$ cat src/rtl/multiboot_ctrl.sv
// Warmboot/multiboot sequencer: selects an image at runtime and fires SB_WARMBOOT after an arm delay.
// Latency: BOOT rises BOOT_DELAY_CYCLES+1 clocks after an accepted boot_req; req_err pulses 1 clock after a rejected one.
// Backpressure: none; requests outside IDLE are dropped, and cancel aborts only in ARM/DELAY.
//
// Ports: clk_48mhz, reset (sync, active-high); boot_req/boot_image request strobe and index;
//        boot_cancel aborts a pending boot; btn_n async active-low button; busy/req_err/led status;
//        warmboot_s1/s0/boot go straight to SB_WARMBOOT.
// Option: define MULTIBOOT_BTN_EN to build the button synchroniser and hold-to-boot counter.
module multiboot_ctrl #(
  parameter int NUM_IMAGES        = 4,
  parameter int DEFAULT_IMAGE     = 1,
  parameter int BOOT_DELAY_CYCLES = 48000,
  parameter int FIRE_CYCLES       = 4,
  parameter int HOLD_CYCLES       = 96000,
  parameter int LED_DIV_BIT       = 21
) (
  input  logic       clk_48mhz,
  input  logic       reset,
  input  logic       boot_req,
  input  logic [1:0] boot_image,
  input  logic       boot_cancel,
  input  logic       btn_n,
  output logic       busy,
  output logic       req_err,
  output logic       led,
  output logic       warmboot_s1,
  output logic       warmboot_s0,
  output logic       warmboot_boot
);

  localparam int DLY_W   = $clog2(BOOT_DELAY_CYCLES) + 1;
  localparam int FIRE_W  = $clog2(FIRE_CYCLES) + 1;
  localparam int HOLD_W  = $clog2(HOLD_CYCLES) + 1;
  localparam int LED_BIT = (LED_DIV_BIT < DLY_W) ? LED_DIV_BIT : 0;

  // One-hot so that warmboot_boot and busy decode from single flop bits.
  typedef enum logic [4:0] {
    S_IDLE  = 5'b00001,
    S_ARM   = 5'b00010,
    S_DELAY = 5'b00100,
    S_FIRE  = 5'b01000,
    S_HALT  = 5'b10000
  } state_t;

  state_t            state, state_nxt;
  logic [DLY_W-1:0]  delay_cnt;
  logic [FIRE_W-1:0] fire_cnt;
  logic [1:0]        image;
  logic              btn_trig;
  logic [1:0]        start_img;
  logic              img_ok;
  logic              delay_done;

  // boot_req takes priority over a simultaneous button trigger.
  always_comb begin
    start_img = boot_req ? boot_image : 2'(DEFAULT_IMAGE);
    img_ok    = ({1'b0, start_img} < 3'(NUM_IMAGES));
  end

  // Counter holds the remaining DELAY cycles; leave on the edge where it reaches 0.
  assign delay_done = (delay_cnt <= DLY_W'(1));

`ifdef MULTIBOOT_BTN_EN
  logic [1:0]        btn_sync;
  logic [HOLD_W-1:0] hold_cnt;

  // Counter saturates at HOLD_CYCLES, so a held button triggers once and must be released.
  always_ff @(posedge clk_48mhz) begin
    if (reset) begin
      btn_sync <= 2'b11;
      hold_cnt <= '0;
    end else begin
      btn_sync <= {btn_sync[0], btn_n};
      if (btn_sync[1])
        hold_cnt <= '0;
      else if (hold_cnt != HOLD_W'(HOLD_CYCLES))
        hold_cnt <= hold_cnt + 1'b1;
    end
  end

  assign btn_trig = ~btn_sync[1] && (hold_cnt == HOLD_W'(HOLD_CYCLES - 1));
`else
  logic unused_btn;
  assign unused_btn = btn_n;
  assign btn_trig   = 1'b0;
`endif

  // State register
  always_ff @(posedge clk_48mhz) begin
    if (reset) state <= S_IDLE;
    else       state <= state_nxt;
  end

  // Next-state logic
  always_comb begin
    state_nxt = state;
    case (state)
      S_IDLE:  if ((boot_req || btn_trig) && img_ok) state_nxt = S_ARM;
      S_ARM:   state_nxt = boot_cancel ? S_IDLE : S_DELAY;
      S_DELAY: begin
        if (boot_cancel)     state_nxt = S_IDLE;
        else if (delay_done) state_nxt = S_FIRE;
      end
      S_FIRE:  if (fire_cnt == FIRE_W'(FIRE_CYCLES - 1)) state_nxt = S_HALT;
      S_HALT:  state_nxt = S_HALT;
      default: state_nxt = S_IDLE;
    endcase
  end

  // Outputs
  always_comb begin
    busy          = (state != S_IDLE);
    warmboot_boot = (state == S_FIRE);
    warmboot_s1   = image[1];
    warmboot_s0   = image[0];
    case (state)
      S_IDLE:         led = 1'b0;
      S_ARM, S_DELAY: led = delay_cnt[LED_BIT];
      default:        led = 1'b1;
    endcase
  end

  // Counters, image latch and error pulse
  always_ff @(posedge clk_48mhz) begin
    if (reset) begin
      delay_cnt <= '0;
      fire_cnt  <= '0;
      image     <= 2'(DEFAULT_IMAGE);
      req_err   <= 1'b0;
    end else begin
      req_err <= (state == S_IDLE) && boot_req && !img_ok;

      if ((state == S_IDLE) && (boot_req || btn_trig) && img_ok)
        image <= start_img;

      case (state)
        S_ARM:   delay_cnt <= boot_cancel ? '0 : DLY_W'(BOOT_DELAY_CYCLES - 1);
        S_DELAY: delay_cnt <= (boot_cancel || delay_done) ? '0 : delay_cnt - 1'b1;
        default: delay_cnt <= '0;
      endcase

      if (state == S_FIRE) fire_cnt <= fire_cnt + 1'b1;
      else                 fire_cnt <= '0;
    end
  end

endmodule

$ cat config.mk
export PLATFORM = ihp-sg13g2
export DESIGN_NAME = multiboot_ctrl
export DESIGN_NICKNAME = d
export VERILOG_FILES = /design/src/rtl/multiboot_ctrl.sv
export SDC_FILE = /design/constraint.sdc
export NUM_CORES = 1
export LEC_CHECK = 0
export ABC_AREA = 0
export BUFFER_PORTS_ARGS = -buffer_cell sg13g2_buf_1
export CAP_MARGIN = 30
export CELL_PAD_IN_SITES_DETAIL_PLACEMENT = 0
export CELL_PAD_IN_SITES_GLOBAL_PLACEMENT = 1
export CORE_MARGIN = 20
export CORE_UTILIZATION = 45
export DETAILED_ROUTE_END_ITERATION = 8
export PLACE_DENSITY_LB_ADDON = 0.1
export SYNTH_ARGS = -nofsm -noshare
export SYNTH_HDL_FRONTEND = slang
export SYNTH_SLANG_ARGS = --single-unit
$ cat constraint.sdc
create_clock -name clk_48mhz -period 1.5 [get_ports clk_48mhz]
set_clock_uncertainty 0.1 [all_clocks]
set_input_delay 0.075 -clock clk_48mhz [delete_from_list [all_inputs] [get_ports clk_48mhz]]
set_output_delay 0.075 -clock clk_48mhz [all_outputs]
set_load 0.05 [all_outputs]
==> flow_summary.toml, run 1 <==
[status]
outcome = "completed"

[route]
routed_via_density = 5.75
wl_per_cell_um = 19.9
drt-pass1-iter-count = 4
drc_errors = 0
drt_iter0_markers = 71
drt-total-wl_um = 3830
ant_nets = 0
vias = 1104

[global_route]
grt_pass1_vias = 1132
grt_first_pass_wirelength_um = 6400
grtUsagemetal3 = 0.0659
grt.busiest_layer = "Metal2"
grt_usage = 0.0420
grt_use_metal4 = 0
use_metal2 = 0.107
overflow = 0
antenna_found_initial = 0
grt_max_degree = 9

[setup_path]
crit_path_start_kind = "register"
timing.rr.end = "delay_cnt[3]"
crit_family = "simple AND/OR/NAND/NOR gates"
critical_path_class = "reg -> out"
end_kind = "output pin"
crit_chain = "nor2_1, nand3_1, inv_1, buf_1"
cp.required_ns = 1.32
critPathSlowestCell = "nand3_1"
crit_buf_inv = 2
worstPathArrival_ns = 1.19
crit_path_max_incr_delay_ns = 0.29
cp_max_fo = 6
r2r_start = "delay_cnt[1]"
reg2regPathDepth = 5
r2r_slack_ns = 0.17

[die]
die_width_um = 116
ios = 13
core_area_sq_um = 5410
taps = 0
die-area_sq_um = 13300
start_util = 0.474
rows = 19
die-height_um = 116

[layout]
fin_nets = 200
syn2layout_area_growth_pct = 12.8
fillCellCount = 307
final_layout_size_suffix_gt1_frac = 0.0573
final_cell_mix = "dfrbpq_1 (27), tiehi (27), o21ai_1 (21)"
antennaDiodeCount = 0

[timing]
worst_slew_pin_slew_ns = 0.257
finalSetupViolCount = 0
rsz0062_at_grt = "false"
fmax_mhz = 731
period_needed_ns = 1.37
drv_slew = 0
min_period_over_period = 0.912
tns_ns = 0
maxSlewHeadroom = 0.897
drv_fanout = 0
hold_viol = 0

[yosys]
synth.area.top_cells = "dfrbpq_1 (52%), o21ai_1 (7.4%), xor2_1 (4.0%)"
synth-seq-area-share = 0.515
ys_ff_latch = 27
synthCells = 146
synth_top_cell_area_share = 0.515
netlist_area_sq_um = 2570
synth.distinct_cells = 32
synth_top_cell_by_area = "dfrbpq_1"
yosys_warnings = 1
synth_area_per_cell_sq_um = 17.6

[worst_hold_path]
hold_start = "boot_req"
hold_end = "state[3]"
whs_path_depth = 3
hold_path_class = "in -> reg"

[place]
place.gp.congestion = 0.493
io_buffer_count = 10
hpwl_um = 2970

[clock_network]
cts.sinks = 27
cts_root_buffer = "buf_4"
clock_latency_ns = 0.19
htree_levels = 2
clkTransAtPathRegs_ns = 0.05
cts_tree = "built"
cts_setup_buffers = 0
ctsLongestPathBuffers = 2
numCtsBuffers = 5

[power]
ir_drop_v = 0.00283
leakagePower_nw = 170
power_mw = 1.34
cellPowerDensity_nw_per_um2 = 462

[run]
maxCapViolations = 0
[power by group]
group          total, mW  switching [mW]  internal (mW)
clock              0.268           0.143          0.125
combinational     0.0876          0.0573         0.0302
sequential         0.982         0.00562          0.977
[through the flow]
stage,instances,area (sq um),setup slack (ns),util,hold slack (ns)
floorplan,172,2760,0.292,-,0.0309
global placement,185,2800,0.222,0.518,0.164
detailed placement,185,2800,0.171,0.518,0.162
CTS,192,2900,0.112,0.535,0.00810
global route,192,2900,0.0172,0.535,0.0453
finish,192,2900,0.133,0.535,0.0186
[cell type report]
cell class / instances / area (sq um) / area share
Inverter: 2 / 10.9 / 0.00376
Clock buffer: 5 / 72.6 / 0.0251
Timing Repair Buffer: 20 / 154 / 0.0533
Sequential cell: 27 / 1320 / 0.457
Clock inverter: 1 / 5.44 / 0.00188
Multi-Input combinational cell: 109 / 1130 / 0.389
Tie cell: 28 / 203 / 0.0702
[per-layer routing]
metal   routed length, um  vias to the layer above
Metal3               1610                       18
Metal4                 75                        0
Metal2               2140                      481
Metal5                  0                        -
Metal1                  -                      605
[worst register-to-register path, delay by kind of cell, from the launching register on]
kind	cells	stage delay, ns
compound gates	2	0.31
buf+inv	1	0.22
flops	1	0.24
simple gates	2	0.33
[worst max-delay path by stage]
stage	startpoint	end	slack (ns)	cells after the start
2_1_floorplan	state[1]	state[3]	0.29	4
3_3_place_gp	delay_cnt[1]	delay_cnt[8]	0.22	5
3_5_place_dp	delay_cnt[1]	delay_cnt[3]	0.17	5
4_1_cts	state[2]	warmboot_boot	0.11	4
5_1_grt	state[2]	warmboot_boot	0.02	4
6_report	state[2]	warmboot_boot	0.13	4
[state kept, by name (all words and copies together), names as in the netlist]
register / count
delay_cnt: 17
state: 5
fire_cnt: 3
image: 2
[repair_timing]
item,in CTS,in global routing
hold buffers,1,0
resized for setup,0,0
endpoints found under the hold margin,1,0
[Yosys cell counts, drive strengths merged]
| cell | count |
|---|---|
| nand3 | 6 |
| xor2 | 7 |
| and3 | 2 |
| inv | 2 |
| dfrbpq | 27 |
| mux2 | 2 |
| buf | 6 |
| and2 | 4 |
| nor3 | 8 |
| or2 | 2 |
| nand4 | 2 |
| xnor2 | 4 |
| nand2b | 4 |
| nand2 | 7 |
| a21oi | 7 |
| a22oi | 4 |
| nor2b | 3 |
| or4 | 2 |
| tielo | 1 |
| o21ai | 21 |
| nand3b | 2 |
| nor4 | 9 |
| nor2 | 12 |
| tiehi | 1 |
| or3 | 1 |
[cell families (layout without fill, tap and decap cells)]
| kind of cell | count (synthesis) | in the layout | share of synthesized area |
|---|---|---|---|
| other | 2 | 28 | 0.00565 |
| buffers and inverters | 8 | 28 | 0.0403 |
| AO/OA/AOI/OAI | 32 | 32 | 0.116 |
| flip-flops | 27 | 27 | 0.515 |
| AND/OR/NAND/NOR | 64 | 64 | 0.247 |
| multiplexers | 2 | 2 | 0.0141 |
| XOR/XNOR | 11 | 11 | 0.0622 |
Note: power is estimated with default switching activity, not from simulation.
==> run 2: changes to the inputs <==
--- a/config.mk
+++ b/config.mk
@@ -11,7 +11,7 @@
 export CELL_PAD_IN_SITES_DETAIL_PLACEMENT = 0
 export CELL_PAD_IN_SITES_GLOBAL_PLACEMENT = 1
 export CORE_MARGIN = 20
-export CORE_UTILIZATION = 45
+export CORE_UTILIZATION = 46
 export DETAILED_ROUTE_END_ITERATION = 8
 export PLACE_DENSITY_LB_ADDON = 0.1
 export SYNTH_ARGS = -nofsm -noshare
==> constraint.sdc (replaced) <==
create_clock -name clk_48mhz -period 1.5 [get_ports clk_48mhz]
set_clock_uncertainty 0.1 [all_clocks]
set_input_delay 0.225 -clock clk_48mhz [delete_from_list [all_inputs] [get_ports clk_48mhz]]
set_output_delay 0.225 -clock clk_48mhz [all_outputs]
set_load 0.05 [all_outputs]
==> flow_summary.toml, run 2 (synthesized netlist as in run 1, its figures left out) <==
[setup_path]
reg2regPathDepth = 5
r2r_start = "delay_cnt[1]"
critical_path_class = "reg -> out"
crit_buf_inv = 2
crit_family = "simple AND/OR/NAND/NOR gates"
worstPathArrival_ns = 1.01
end_kind = "output pin"
crit_path_max_incr_delay_ns = 0.22
crit_path_start_kind = "register"
crit_chain = "nor2_1, nand3_1, inv_1, buf_1"
cp.required_ns = 1.17
cp_max_fo = 6
r2r_slack_ns = 0.22
critPathSlowestCell = "dfrbpq_1"
timing.rr.end = "delay_cnt[4]"

[route]
drt-pass1-iter-count = 4
ant_nets = 0
drt_iter0_markers = 60
drc_errors = 0
vias = 1102
drt-total-wl_um = 3870
routed_via_density = 5.77
wl_per_cell_um = 20.3

[global_route]
grt_first_pass_wirelength_um = 6230
overflow = 0
grt_pass1_vias = 1109
antenna_found_initial = 0
grt_usage = 0.0440
grt_max_degree = 9

[worst_hold_path]
hold_end = "image[0]"
hold_path_class = "in -> reg"
whs_path_depth = 3
hold_start = "boot_image[0]"

[layout]
final_layout_size_suffix_gt1_frac = 0.0576
postLayoutCellArea_sq_um = 2880
antennaDiodeCount = 0
fin_nets = 199
regMostFlops = "delay_cnt"
reg.largest.list = "delay_cnt (17), state (5), fire_cnt (3)"
largest_reg_flops = 17
final_cell_mix = "dfrbpq_1 (27), tiehi (27), o21ai_1 (21)"
syn2layout_area_growth_pct = 12.2

[clock_network]
clock_latency_ns = 0.20
cts_resized = 0
clkTransAtPathRegs_ns = 0.04
cts_hold_buf = 0
htree_levels = 2
cts_root_buffer = "buf_4"
ctsLongestPathBuffers = 2
cts_setup_buffers = 0
cts.sinks = 27
numCtsBuffers = 5
cts_tree = "built"

[timing]
whs_ns = 0.147
drv_fanout = 0
worst_slew_pin_slew_ns = 0.252
fmax_mhz = 748
finalSetupViolCount = 0
hold_viol = 0
min_period_over_period = 0.891
period_needed_ns = 1.34
maxSlewHeadroom = 0.900
drv_slew = 0
rsz0062_at_grt = "false"
tns_ns = 0

[power]
cellPowerDensity_nw_per_um2 = 466
power_mw = 1.34
ir_drop_v = 0.00264
leakagePower_nw = 166

[die]
die-height_um = 115
die-area_sq_um = 13200
taps = 0
start_util = 0.480
ios = 13
die_width_um = 115
rows = 19
core_area_sq_um = 5340

[run]
maxCapViolations = 0

[place]
hpwl_um = 2930
post_dp_cell_area_sq_um = 2800
place.gp.congestion = 0.464
io_buffer_count = 10

[status]
outcome = "completed"
[run 2: changes by cell type in the layout (fill, tap and decap cells not counted), sizes merged]
cell,change
dlygate4sd3,-1
[run 2: final cells by class]
class,count,area (sq um)
Clock buffer,5,72.6
Clock inverter,1,5.44
Inverter,2,10.9
Timing Repair Buffer,19,138
Fill cell,309,2460
Sequential cell,27,1320
Multi-Input combinational cell,109,1130
Tie cell,28,203
[run 2: per-layer routing]
metal | track usage | wire [um] | part of all wire
Metal5 | 0 | 0 | 0
Metal4 | 0 | 25 | 0.0065
Metal3 | 0.0679 | 1590 | 0.41
Metal2 | 0.114 | 2260 | 0.58
[run 2: worst max path at each step]
stage	start	endpoint	depth (start not counted)
5_1_grt	delay_cnt[1]	delay_cnt[4]	5
4_1_cts	state[1]	warmboot_boot	4
3_5_place_dp	delay_cnt[1]	delay_cnt[4]	5
2_1_floorplan	state[1]	state[3]	4
3_3_place_gp	delay_cnt[1]	delay_cnt[4]	5
6_report	state[1]	warmboot_boot	4
[run 2: worst reg2reg max path: cells and delay by family (launching register included)]
kind | cells | stage delay (ns)
AO/OA/AOI/OAI | 2 | 0.31
buffers and inverters | 1 | 0.22
flip-flops | 1 | 0.24
AND/OR/NAND/NOR | 2 | 0.30
[run 2: metrics by stage]
stage	worst slack (ns)	utilization	cells
after detailed placement	0.223	0.524	185
after CTS	0.153	0.539	191
final	0.163	0.539	191
after global routing	0.0811	0.539	191
after floorplan	0.292	-	172
after global placement	0.246	0.524	185
[run 2: report_power, final]
part / internal, mW / switching [mW]
clock network: 0.125 / 0.152
registers: 0.976 / 0.00488
logic: 0.0282 / 0.0567
total: 1.13 / 0.213
==> run 3: changes to the inputs <==
--- a/config.mk
+++ b/config.mk
@@ -12,6 +12,7 @@
 export CELL_PAD_IN_SITES_GLOBAL_PLACEMENT = 1
 export CORE_MARGIN = 20
 export CORE_UTILIZATION = 46
+export CTS_BUF_LIST = sg13g2_buf_8 sg13g2_buf_16
 export DETAILED_ROUTE_END_ITERATION = 8
 export PLACE_DENSITY_LB_ADDON = 0.1
 export SYNTH_ARGS = -nofsm -noshare
==> flow_summary.toml, run 3 (synthesized netlist as in run 1, its figures left out) <==
[clock_network]
cts_tree = "built"
cts_hold_buf = 0
cts_resized = 0
numCtsBuffers = 5
cts.sinks = 27
ctsLongestPathBuffers = 2
clkTransAtPathRegs_ns = 0.03
htree_levels = 2
clock_latency_ns = 0.14
cts_root_buffer = "buf_8"
cts_setup_buffers = 0

[layout]
antennaDiodeCount = 0
final_cell_mix = "dfrbpq_1 (27), tiehi (27), o21ai_1 (21)"
reg.largest.list = "delay_cnt (17), state (5), fire_cnt (3)"
postLayoutCellArea_sq_um = 2920
fin_nets = 199
instances_no_fill = 191
utilization = 0.547
regMostFlops = "delay_cnt"
syn2layout_area_growth_pct = 13.9
largest_reg_flops = 17
final_layout_size_suffix_gt1_frac = 0.0576

[place]
place.gp.congestion = 0.464
dp.cells = 185
hpwl_um = 2930
io_buffer_count = 10
preCtsSetupSlack_ns = 0.223
post_dp_cell_area_sq_um = 2800

[die]
ios = 13
start_util = 0.480
rows = 19
die-area_sq_um = 13200
die-height_um = 115
taps = 0
die_width_um = 115
core_area_sq_um = 5340

[timing]
fin_ws_ns = 0.224
drv_fanout = 0
maxSlewHeadroom = 0.900
hold_viol = 0
worst_slew_pin_slew_ns = 0.251
finalSetupViolCount = 0
period_needed_ns = 1.28
drv_slew = 0
tns_ns = 0
min_period_over_period = 0.850
fmax_mhz = 784
rsz0062_at_grt = "false"

[setup_path]
crit_chain = "nor3_2, nand3_1, o21ai_1, buf_1, o21ai_1"
worstPathArrival_ns = 1.19
critPathSlowestCell = "dfrbpq_1"
r2r_slack_ns = 0.22
cpMostUsedCell = "o21ai_1"
critical_path_class = "reg -> reg"
end_kind = "register"
crit_path_start_kind = "register"
crit_path_max_incr_delay_ns = 0.23
cp_max_fo = 8
cp.required_ns = 1.42

[power]
cellPowerDensity_nw_per_um2 = 509
leakagePower_nw = 165
ir_drop_v = 0.00268

[route]
drt-pass1-iter-count = 4
ant_nets = 0
wl_per_cell_um = 20.2
vias = 1087
drt-total-wl_um = 3860
routed_via_density = 5.69
drt_iter0_markers = 48
drc_errors = 0

[global_route]
antenna_found_initial = 0
grt_max_degree = 9
overflow = 0
grt_first_pass_wirelength_um = 6230
grt_usage = 0.0440
grt_pass1_vias = 1109

[worst_hold_path]
hold_path_class = "reg -> reg"

[run]
maxCapViolations = 0

[status]
outcome = "completed"
-- run 3: stage by stage --
stage	power, mW	hold WS [ns]
3_3_place_gp	1.08	0.162
6_report	1.49	0.185
2_1_floorplan	1.06	0.149
4_1_cts	1.50	0.185
3_5_place_dp	1.08	0.169
5_1_grt	1.53	0.197
-- run 3: power breakdown --
part           switching (mW)  internal (mW)
combinational          0.0566         0.0282
clock                   0.171          0.248
sequential            0.00489          0.981
total                   0.233           1.26
-- run 3: area by class of cell --
cell class / count / area [sq um]
Fill cell: 307 / 2420
Sequential cell: 27 / 1320
Multi-Input combinational cell: 109 / 1130
Tie cell: 28 / 203
Timing Repair Buffer: 19 / 138
Clock buffer: 5 / 118
Inverter: 2 / 10.9
Clock inverter: 1 / 5.44
-- run 3: path summary, 6_finish.rpt --
check,startpoint,to,depth (start not counted)
worst max-delay path,delay_cnt[1],delay_cnt[4],5
worst min-delay path,delay_cnt[16],delay_cnt[16],2
worst max register to register,delay_cnt[1],delay_cnt[4],5
worst min register to register,delay_cnt[16],delay_cnt[16],2
-- run 3: layer usage --
metal	global-route usage	part of all wire	vias to the layer above	wire length (um)
Metal1	-	-	606	-
Metal2	0.114	0.59	477	2270
Metal3	0.0679	0.41	4	1580
Metal4	0	0.0013	0	5
Metal5	0	0	-	0
-- run 3: worst max-delay path: cells and delay by family, from the launching register on --
| family | cells | cell delay (ns) |
|---|---|---|
| AND/OR/NAND/NOR | 2 | 0.30 |
| flip-flops | 1 | 0.23 |
| buffers and inverters | 1 | 0.22 |
| AO/OA/AOI/OAI | 2 | 0.31 |
